$ cat config.mk
export PLATFORM = asap7
export DESIGN_NAME = seg7_counter_mux
export DESIGN_NICKNAME = d
export VERILOG_FILES = /design/src/rtl/seg7_counter_mux.sv
export SDC_FILE = /design/constraint.sdc
export NUM_CORES = 1
export LEC_CHECK = 0
export BUFFER_PORTS_ARGS = -buffer_cell BUFx4_ASAP7_75t_R
export CAP_MARGIN = 20
export CORE_ASPECT_RATIO = 0.9
export CORE_UTILIZATION = 65
export CORNER = TC
export DETAILED_ROUTE_END_ITERATION = 10
export GPL_TIMING_DRIVEN = 0
export PLACE_DENSITY_LB_ADDON = 0.25
export RECOVER_POWER = 100
export SYNTH_ARGS = -nofsm -noshare
export SYNTH_HDL_FRONTEND = slang
export SYNTH_SLANG_ARGS = --single-unit
export TNS_END_PERCENT = 10
$ cat constraint.sdc
# times in ps, capacitances in fF
create_clock -name clk -period 900 [get_ports clk]
set_input_delay 90 -clock clk [delete_from_list [all_inputs] [get_ports clk]]
set_output_delay 90 -clock clk [all_outputs]
set_load 1 [all_outputs]
$ cat src/rtl/seg7_counter_mux.sv
// N-digit BCD up/down counter with programmable prescaler and a time-multiplexed 7-segment scan.
// tick is combinational off the prescaler; digits, wrap, segments and digit_sel are registered.
module seg7_counter_mux #(
    parameter int          NUM_DIGITS = 4,
    parameter logic [23:0] MAX_COUNT  = 24'd10_000_000,
    parameter logic [15:0] SCAN_DIV   = 16'd10_000,
    parameter bit          BLANK_LZ   = 1'b1
) (
    input  logic                    clk,
    input  logic                    rst_n,
    input  logic                    ena,
    input  logic [7:0]              cmp_in,
    input  logic                    run,
    input  logic                    up_dn,
    input  logic                    clear,
    output logic [6:0]              segments,
    output logic [NUM_DIGITS-1:0]   digit_sel,
    output logic [4*NUM_DIGITS-1:0] count_bcd,
    output logic                    tick,
    output logic                    wrap
);
    localparam int IW = (NUM_DIGITS > 1) ? $clog2(NUM_DIGITS) : 1;

    logic [23:0]              r_presc;
    logic [4*NUM_DIGITS-1:0]  r_digits;
    logic                     r_wrap;
    logic [15:0]              r_scan_cnt;
    logic [IW-1:0]            r_idx;
    logic [NUM_DIGITS-1:0]    r_digit_sel;
    logic [6:0]               r_segments;

    logic [23:0]              w_cmp;
    logic                     w_tick;
    logic [4*NUM_DIGITS-1:0]  w_digits_nxt;
    logic                     w_ripple;
    logic [NUM_DIGITS-1:0]    w_lz;
    logic                     w_zacc;
    logic                     w_scan_end;
    logic [IW-1:0]            w_idx_nxt;
    logic [3:0]               w_sel_dig;
    logic                     w_sel_blank;
    logic [NUM_DIGITS-1:0]    w_sel_onehot;
    logic [6:0]               w_seg_nxt;

    function automatic logic [6:0] f_decode(input logic [3:0] d);
        case (d)
            4'd0:    f_decode = 7'b0111111;
            4'd1:    f_decode = 7'b0000110;
            4'd2:    f_decode = 7'b1011011;
            4'd3:    f_decode = 7'b1001111;
            4'd4:    f_decode = 7'b1100110;
            4'd5:    f_decode = 7'b1101101;
            4'd6:    f_decode = 7'b1111101;
            4'd7:    f_decode = 7'b0000111;
            4'd8:    f_decode = 7'b1111111;
            4'd9:    f_decode = 7'b1101111;
            default: f_decode = 7'b0000000;
        endcase
    endfunction

    // >= rather than == so a lowered compare value expires immediately instead of overrunning
    assign w_cmp  = (cmp_in == 8'd0) ? MAX_COUNT : {6'b0, cmp_in, 10'b0};
    assign w_tick = rst_n & ena & run & ~clear & (r_presc >= w_cmp);

    // Single-cycle ripple; w_ripple survives the loop only if every digit rolled over
    always_comb begin
        w_digits_nxt = r_digits;
        w_ripple     = 1'b1;
        for (int i = 0; i < NUM_DIGITS; i++) begin
            if (w_ripple) begin
                if (up_dn) begin
                    if (r_digits[4*i +: 4] == 4'd9) begin
                        w_digits_nxt[4*i +: 4] = 4'd0;
                    end else begin
                        w_digits_nxt[4*i +: 4] = r_digits[4*i +: 4] + 4'd1;
                        w_ripple               = 1'b0;
                    end
                end else begin
                    if (r_digits[4*i +: 4] == 4'd0) begin
                        w_digits_nxt[4*i +: 4] = 4'd9;
                    end else begin
                        w_digits_nxt[4*i +: 4] = r_digits[4*i +: 4] - 4'd1;
                        w_ripple               = 1'b0;
                    end
                end
            end
        end
    end

    always_ff @(posedge clk or negedge rst_n) begin
        if (!rst_n) begin
            r_presc  <= '0;
            r_digits <= '0;
            r_wrap   <= 1'b0;
        end else if (ena) begin
            if (clear) begin
                r_presc  <= '0;
                r_digits <= '0;
                r_wrap   <= 1'b0;
            end else if (run) begin
                if (w_tick) begin
                    r_presc  <= '0;
                    r_digits <= w_digits_nxt;
                    r_wrap   <= w_ripple;
                end else begin
                    r_presc  <= r_presc + 24'd1;
                    r_wrap   <= 1'b0;
                end
            end else begin
                r_wrap <= 1'b0;
            end
        end
    end

    // w_lz[i]: digit i and everything above it are zero
    always_comb begin
        w_lz   = '0;
        w_zacc = 1'b1;
        for (int i = NUM_DIGITS - 1; i >= 0; i--) begin
            w_zacc  = w_zacc & (r_digits[4*i +: 4] == 4'd0);
            w_lz[i] = w_zacc;
        end
    end

    assign w_scan_end = (r_scan_cnt == SCAN_DIV - 16'd1);
    assign w_idx_nxt  = (r_idx == IW'(NUM_DIGITS - 1)) ? '0 : r_idx + 1'b1;

    always_comb begin
        w_sel_dig    = 4'd0;
        w_sel_blank  = 1'b0;
        w_sel_onehot = '0;
        for (int i = 0; i < NUM_DIGITS; i++) begin
            if (w_idx_nxt == IW'(i)) begin
                w_sel_dig       = r_digits[4*i +: 4];
                w_sel_blank     = BLANK_LZ && (i != 0) && w_lz[i];
                w_sel_onehot[i] = 1'b1;
            end
        end
    end

    assign w_seg_nxt = w_sel_blank ? 7'd0 : f_decode(w_sel_dig);

    always_ff @(posedge clk or negedge rst_n) begin
        if (!rst_n) begin
            r_scan_cnt  <= '0;
            r_idx       <= '0;
            r_digit_sel <= '0;
            r_segments  <= '0;
        end else if (ena) begin
            if (w_scan_end) begin
                r_scan_cnt  <= '0;
                r_idx       <= w_idx_nxt;
                r_digit_sel <= w_sel_onehot;
                r_segments  <= w_seg_nxt;
            end else begin
                r_scan_cnt  <= r_scan_cnt + 16'd1;
            end
        end
    end

    assign segments  = r_segments;
    assign digit_sel = r_digit_sel;
    assign count_bcd = r_digits;
    assign tick      = w_tick;
    assign wrap      = r_wrap;
endmodule

==> flow_summary.yaml, run 1 <==
placement:
  finalWeightedCongestion: 0.559
  port_buffers: 42
  placed_area_sq_um: 77.2
  hpwlAfterDp_um: 953
synthesis:
  ys_top_cells_by_count: "DFFASRHQNx1 (70), INVx1 (49), BUFx2 (31), AND3x1 (29), OR3x1 (28)"
  synth_compound_area_share_pct: 23.0
  ys_types: 32
  synth_area_sq_um: 67.9
  ys_seq_elements: 70
  ys_warn_count: 1
  yosysMostFrequentCell: "DFFASRHQNx1"
  synth_top_area_cell: "DFFASRHQNx1"
  synth_area_leaders: "DFFASRHQNx1 (39%), XOR2x2 (4.7%), OAI21x1 (4.3%)"
  synth_xor_xnor_area_share_pct: 7.79
  yosysSeqAreaShare_pct: 39.1
  ys_async_sr_fraction_pct: 100
  synth_simple_gate_area_share_pct: 23.3
  synth_comb_area_leader: "simple AND/OR/NAND/NOR gates"
  synth_top_area_share_pct: 39.1
  ys.flop_type: "DFFASRHQNx1"
  synth.avg_cell_area_sq_um: 0.137
  netlist_instances: 494
  synthAdderAreaFrac_pct: 0.193
cells_and_area:
  drive_gt1_share_pct: 35.4
  fillCellCount: 506
  final_area_sq_um: 78.9
  fin_util_pct: 77.7
  diodes: 0
  nNetsFinal: 630
  area_delta_synth_final_pct: 16.1
floorplan:
  fp.dieW_um: 12.8
  initial_core_util_pct: 66.9
  dieArea_sq_um: 149
  die_h_um: 11.7
  core_area_sq_um: 102
  top_level_ports: 43
  num_rows: 35
timing:
  fin_setup_tns_ps: 0
  tightest_slew_ps: 313
  grt_setup_unrepaired: "no"
  period_share_pct: 62.5
  finalSetupViolCount: 0
  finClkSkew_ps: 4.25
  drv_slew: 0
  slew_headroom_pct: 2.27
  finalCriticalPeriod_ps: 562
  final_hold_viol_count: 0
  max_clock_freq_mhz: 1780
  hold_ws_ps: 56.4
global_routing:
  track_usage_pct: 10.5
  overflow: 0
  grt_pass1_vias: 4587
  grt_max_degree: 72
  grt_pass1_wl_mm: 2.09
drt:
  route.detailed.drc: 0
  ant_nets: 0
  firstDrtPassIters: 4
  viasPerCell: 7.39
  drt_iter0_drc: 183
  wl_per_cell_um: 1.83
  vias: 5095
  finalWirelength_mm: 1.26
run:
  max_cap_violations: 0
pwr:
  p_switching_mw: 0.0583
  p_int_mw: 0.127
  combinationalPowerShare_pct: 20.1
  vdd_drop_max_mv: 0.996
  swShare_pct: 31.5
  p_leak_nw: 67.8
  clockPowerShare_pct: 34.5
  p_per_area_nw_per_um2: 2350
  seqPwrFrac_pct: 45.4
status:
  status: "completed"
critical_path:
  critPathKind: "in2out"
  worstPathRequired_ps: 810
  arrival_ps: 472
  reg2reg_from: "r_presc[3]"
  path_max_fanout: 71
  cp-end-kind: "primary output"
  startpoint: "rst_n"
  cp-start-kind: "input port"
clock_network:
  cts-root-buf: "BUFx4"
  insertion_delay_ps: 62
  postCtsSetupRepairBufs: 0
  cts_tree: "built"
  h-tree-depth: 3
  cts_buffers: 9
  cts_buffer_depth: 2
  hold_buffers: 0
  path_clk_slew_ps: 23
  cts_resized: 0
  cts_sinks: 70
hold_path:
  min-delay-start: "segments[3]"
  min_path_type: "reg2reg"
## flip-flops by register name, summed over array words and instances, names as in the netlist
name / cells
count_bcd: 16
digit_sel: 4
r_idx: 2
r_presc: 24
r_scan_cnt: 16
segments: 7
wrap: 1
## power by group through the flow
stage / Sequential (mW) / Clock [mW] / Combinational, mW
3_5_place_dp: 0.0858 / 0 / 0.0369
2_1_floorplan: 0.0844 / 0 / 0.0301
3_3_place_gp: 0.0854 / 0 / 0.0363
5_1_grt: 0.0846 / 0.0668 / 0.0388
4_1_cts: 0.0839 / 0.0642 / 0.0370
6_report: 0.0841 / 0.0638 / 0.0371
## critical path, stage by stage
cell     delay, ps
BUFx2          128
AND4x1          68
OAI21x1         15
AOI21x1         20
OA21x2          25
BUFx2           29
BUFx2           40
BUFx4           34
## area by class of cell
cell class / instances / area (sq um) / share of cell area (%)
buffer: 32 / 2.35 / 2.98
clock buffer: 14 / 1.65 / 2.09
inverter: 49 / 2.14 / 2.72
multi-input combinational: 342 / 36.8 / 46.7
sequential: 70 / 26.5 / 33.6
tap: 70 / 2.04 / 2.59
tie: 70 / 3.06 / 3.88
timing repair buffer: 42 / 4.26 / 5.40
## logic make-up (layout without fill, tap and decap cells)
group,Yosys count,in the layout
other,1,70
AO/OA/AOI/OAI,134,134
flip-flops,70,70
XOR/XNOR,33,33
adder cells (fa/ha/maj),1,1
AND/OR/NAND/NOR,174,174
buffers and inverters,81,137
## cell usage in the layout, fill, tap and decap left out, types with 22 or more instances in the layout
cell         instances
OA21x2              25
AND2x2              27
NAND2x1             24
OA211x2             22
BUFx4               50
AND3x1              29
INVx1               49
TIEHIx1             70
BUFx2               34
OAI21x1             25
OR3x1               28
DFFASRHQNx1         70
## layer usage
layer | global-route usage [%] | wire length (um) | vias to the layer above
M3 | 21.3 | 632 | 385
M2 | 24.7 | 444 | 2758
M7 | 0 | 0 | -
M5 | 2.85 | 34 | 0
M1 | - | - | 1908
M4 | 2.50 | 151 | 44
M6 | 0 | 0 | 0
## final timing paths
path                       cells after the start  slack, ps        endpoint
setup reg to reg                               8        488     r_presc[22]
hold reg to reg                                1         56     segments[3]
min in group asynchronous                      1         88  r_scan_cnt[12]
setup / recovery                               8        338            tick
hold / removal                                 1         56     segments[3]
max in group asynchronous                      1        748   count_bcd[13]
## metrics by stage
step                      total power [mW]  setup slack [ps]  instances
after floorplan                      0.115               501        563
after global placement               0.122               413        675
after detailed placement             0.123               412        675
after CTS                            0.185               404        689
after global routing                 0.190               317        689
final                                0.185               338        689
Power figures use the tool's default switching activity.
==> run 2, diff against run 1 <==
--- a/config.mk
+++ b/config.mk
@@ -8,7 +8,7 @@
 export BUFFER_PORTS_ARGS = -buffer_cell BUFx4_ASAP7_75t_R
 export CAP_MARGIN = 20
 export CORE_ASPECT_RATIO = 0.9
-export CORE_UTILIZATION = 65
+export CORE_UTILIZATION = 61
 export CORNER = TC
 export DETAILED_ROUTE_END_ITERATION = 10
 export GPL_TIMING_DRIVEN = 0
==> constraint.sdc (replaced) <==
# times in ps, capacitances in fF
create_clock -name clk -period 540 [get_ports clk]
set_input_delay 54 -clock clk [delete_from_list [all_inputs] [get_ports clk]]
set_output_delay 54 -clock clk [all_outputs]
set_load 1 [all_outputs]
==> flow_summary.yaml, run 2 (synthesis gave the netlist of run 1 again) <==
cells_and_area:
  top_register: "r_presc"
  drive_gt1_share_pct: 35.6
  final_area_sq_um: 79.2
  nNetsFinal: 630
  mostFrequentLayoutCells: "DFFASRHQNx1 (70), TIEHIx1 (70), BUFx4 (51)"
  largest_reg_flops: 24
  fillCellCount: 547
  diodes: 0
  area_delta_synth_final_pct: 16.6
  fin_cells: 693
  fin_util_pct: 73.6
critical_path:
  cp-end-kind: "primary output"
  path_cells: "BUFx2 > XNOR2x2 > OR3x1 > OA211x2 > AOI21x1 > OA21x2 > BUFx2 > BUFx2 > BUFx4"
  critPathKind: "reg2out"
  cp-start-kind: "flop"
  worstPathRequired_ps: 486
  crit_family: "buffers and inverters"
  slowest_delay_ps: 56
  arrival_ps: 409
  reg2reg_setup_slack_ps: 122
  path_max_fanout: 10
  slowest_stage: "DFFASRHQNx1"
  cp_common_cell: "BUFx2"
  critPathBufInv: 4
pwr:
  p_leak_nw: 68.0
  totalPowerFinal_mw: 0.314
  p_per_area_nw_per_um2: 3970
  vdd_drop_max_mv: 2.27
drt:
  viasPerCell: 7.34
  finalWirelength_mm: 1.26
  drt_iter0_drc: 121
  wl_per_cell_um: 1.82
  vias: 5087
  firstDrtPassIters: 4
  route.detailed.drc: 0
  ant_nets: 0
timing:
  tightest_slew_ps: 175
  final_hold_viol_count: 0
  drv_slew: 0
  finClkSkew_ps: 3.93
  finalSetupViolCount: 0
  period_share_pct: 85.8
  max_clock_freq_mhz: 2160
  grt_setup_unrepaired: "no"
  final.setup.worst_slack_ps: 76.5
  hold_ws_ps: 19.6
  slew_headroom_pct: 45.2
  fin_setup_tns_ps: 0
  finalCriticalPeriod_ps: 463
floorplan:
  dieArea_sq_um: 158
  die_h_um: 12.0
  core_area_sq_um: 108
  initial_core_util_pct: 63.1
  top_level_ports: 43
  num_rows: 36
  fp.dieW_um: 13.1
clock_network:
  postCtsSetupRepairBufs: 0
  hold_buffers: 0
  cts_resized: 0
  insertion_delay_ps: 63
  cts_sinks: 70
  cts-root-buf: "BUFx4"
  path_clk_slew_ps: 22
  h-tree-depth: 3
  cts_buffers: 9
  cts_tree: "built"
  cts_buffer_depth: 2
hold_path:
  min_path_type: "in2async"
global_routing:
  grt_pass1_vias: 4561
  grt_pass1_wl_mm: 2.09
  overflow: 0
  track_usage_pct: 9.81
  grt_max_degree: 72
placement:
  port_buffers: 42
  dpl_worst_slack_ps: 117
  finalWeightedCongestion: 0.569
  placed_area_sq_um: 77.3
  dp_cells: 677
  hpwlAfterDp_um: 928
run:
  max_cap_violations: 0
status:
  status: "completed"
==> run 2: final cells by class <==
cell class	instances	area, sq um	share of cell area (%)
buffer	32	2.33	2.95
clock buffer	14	1.72	2.17
clock inverter	2	0.146	0.184
inverter	49	2.14	2.71
multi-input combinational	342	36.8	46.5
sequential	70	26.5	33.5
tap	72	2.10	2.65
tie	70	3.06	3.87
timing repair buffer	42	4.29	5.42
==> run 2: per-layer routing <==
metal	vias to the layer above	routed length (um)	track usage [%]
M2	2767	478	24.5
M6	0	0	0
M1	1910	-	-
M4	33	149	3.13
M3	377	602	18.5
M7	-	0	0
M5	0	30	2.13
==> run 2: path summary, 6_finish.rpt <==
path	startpoint	endpoint	depth (start not counted)
min reg2reg	segments[2]	segments[2]	1
max reg2reg	r_presc[3]	r_presc[22]	8
min in group clk	ena	count_bcd[1]	3
max	r_presc[16]	tick	9
min	rst_n	r_scan_cnt[11]	1
max in group asynchronous	rst_n	r_presc[17]	1
==> run 2: power breakdown <==
part / switching [mW] / total [mW] / internal (mW)
sequential: 0.0170 / 0.140 / 0.123
combinational: 0.0287 / 0.0621 / 0.0333
clock: 0.0533 / 0.113 / 0.0593
==> run 3, diff against run 2 <==
--- a/config.mk
+++ b/config.mk
@@ -5,13 +5,12 @@
 export SDC_FILE = /design/constraint.sdc
 export NUM_CORES = 1
 export LEC_CHECK = 0
-export BUFFER_PORTS_ARGS = -buffer_cell BUFx4_ASAP7_75t_R
+export BUFFER_PORTS_ARGS = -buffer_cell BUFx3_ASAP7_75t_R
 export CAP_MARGIN = 20
 export CORE_ASPECT_RATIO = 0.9
 export CORE_UTILIZATION = 61
 export CORNER = TC
 export DETAILED_ROUTE_END_ITERATION = 10
-export GPL_TIMING_DRIVEN = 0
 export PLACE_DENSITY_LB_ADDON = 0.25
 export RECOVER_POWER = 100
 export SYNTH_ARGS = -nofsm -noshare
==> constraint.sdc (replaced) <==
# times in ps, capacitances in fF
create_clock -name clk -period 540 [get_ports clk]
set_input_delay 54 -clock clk [delete_from_list [all_inputs] [get_ports clk]]
set_output_delay 54 -clock clk [all_outputs]
set_load 10 [all_outputs]
==> flow_summary.yaml, run 3 (synthesis gave the netlist of run 1 again) <==
drt:
  wl_m3_um: 629
  wl_per_cell_um: 1.90
  top_layer_used: "M5"
  firstDrtPassIters: 3
  vias: 4932
  finalWirelength_mm: 1.25
  route.detailed.drc: 0
  drt_iter0_drc: 137
  viasPerCell: 7.46
  ant_nets: 0
  drt-m2-wl_um: 467
  wl_m4_um: 127
cells_and_area:
  final_area_sq_um: 75.7
  largest_reg_flops: 24
  nNetsFinal: 599
  diodes: 0
  fillCellCount: 567
  area_delta_synth_final_pct: 11.5
  fin_util_pct: 70.4
  top_register: "r_presc"
  drive_gt1_share_pct: 32.1
  mostFrequentLayoutCells: "DFFASRHQNx1 (70), TIEHIx1 (70), INVx1 (49)"
pwr:
  combinationalPowerShare_pct: 20.1
  p_per_area_nw_per_um2: 4100
  seqPwrFrac_pct: 45.1
  vdd_drop_max_mv: 2.36
  p_leak_nw: 60.8
  p_switching_mw: 0.101
  clockPowerShare_pct: 34.8
  swShare_pct: 32.5
  p_int_mw: 0.210
critical_path:
  cp-start-kind: "flop"
  critPathKind: "reg2out"
  reg2reg_setup_slack_ps: 119
  worstPathRequired_ps: 486
  crit_end: "tick"
  path_max_fanout: 16
  cp-end-kind: "primary output"
  r2r_cells: 7
  startpoint: "r_presc[16]"
  arrival_ps: 396
  r2r-end: "r_presc[22]"
  reg2reg_from: "r_presc[1]"
clock_network:
  postCtsSetupRepairBufs: 0
  cts_tree: "built"
  insertion_delay_ps: 63
  cts_buffers: 9
  path_clk_slew_ps: 22
  hold_buffers: 0
  cts_resized: 0
  cts_buffer_depth: 2
  cts-root-buf: "BUFx4"
  cts_sinks: 70
  h-tree-depth: 3
timing:
  max_clock_freq_mhz: 2220
  slew_headroom_pct: -1.32
  tightest_slew_ps: 324
  period_share_pct: 83.3
  finalCriticalPeriod_ps: 450
  finClkSkew_ps: 3.94
  drv_slew: 26
  fin_setup_tns_ps: 0
  final_hold_viol_count: 0
  grt_setup_unrepaired: "no"
  finalSetupViolCount: 0
floorplan:
  dieArea_sq_um: 158
  num_rows: 36
  initial_core_util_pct: 63.1
  fp.dieW_um: 13.1
  core_area_sq_um: 108
  top_level_ports: 43
  die_h_um: 12.0
global_routing:
  grt_max_degree: 71
  track_usage_pct: 9.68
  grt_pass1_wl_mm: 2.08
  grt_pass1_vias: 4510
  overflow: 0
status:
  status: "finished, violations left"
  failed_checks: "slew limit"
placement:
  finalWeightedCongestion: 0.586
  hpwlAfterDp_um: 928
  placed_area_sq_um: 74.4
  port_buffers: 42
hold_path:
  min_path_type: "in2reg"
run:
  max_cap_violations: 0
-- run 3: cell types whose count changed in the layout (fill, tap and decap cells not counted), sizes merged --
cell / before / now
BUF: 88 / 56
-- run 3: worst max-delay path, cell delays in order, from the launching register on --
cell         delay [ps]
DFFASRHQNx1          91
XNOR2x2              47
OR3x1                29
OA211x2              38
AOI21x1              18
OA21x2               52
BUFx2                51
-- run 3: worst min path at each step --
stage                           start  slack (ps)      endpoint  depth (start not counted)
after CTS                         ena          14    r_presc[3]                          2
after global routing              ena          14    r_presc[3]                          2
after global placement    segments[4]          57   segments[4]                          1
after floorplan                 rst_n          33  count_bcd[0]                          0
final                             ena          15    r_presc[3]                          2
after detailed placement  segments[4]          57   segments[4]                          1
-- run 3: cell type report --
cell class / instances / area [sq um] / share of cell area, %
repair buffers: 43 / 3.31 / 4.37
well taps: 72 / 2.10 / 2.77
multi-input cells: 342 / 36.8 / 48.6
clock buffers: 13 / 1.57 / 2.08
clock inverters: 2 / 0.160 / 0.212
inverters: 49 / 2.14 / 2.83
flip-flops and latches: 70 / 26.5 / 35.0
tie cells: 70 / 3.06 / 4.04
-- run 3: layer usage --
metal,up-vias,track usage [%]
M7,-,0
M6,0,0
M5,0,2.51
M4,37,2.49
M3,327,19.1
M2,2721,23.3
M1,1847,-
-- run 3: per-stage QoR --
stage	instances	hold slack (ps)	setup WS, ps	total power [mW]
6_report	661	15.2	90.0	0.311
2_1_floorplan	563	32.8	149	0.193
5_1_grt	661	13.8	78.6	0.319
3_3_place_gp	646	56.8	128	0.204
3_5_place_dp	646	57.2	118	0.205
4_1_cts	661	14.5	98.3	0.312
-- run 3: power by group through the flow --
stage               Sequential (mW)  Combinational (mW)  Clock [mW]
finish                        0.140              0.0625       0.108
global placement              0.142              0.0612           0
CTS                           0.140              0.0625       0.109
global route                  0.141              0.0651       0.113
detailed placement            0.143              0.0623           0
floorplan                     0.141              0.0521           0
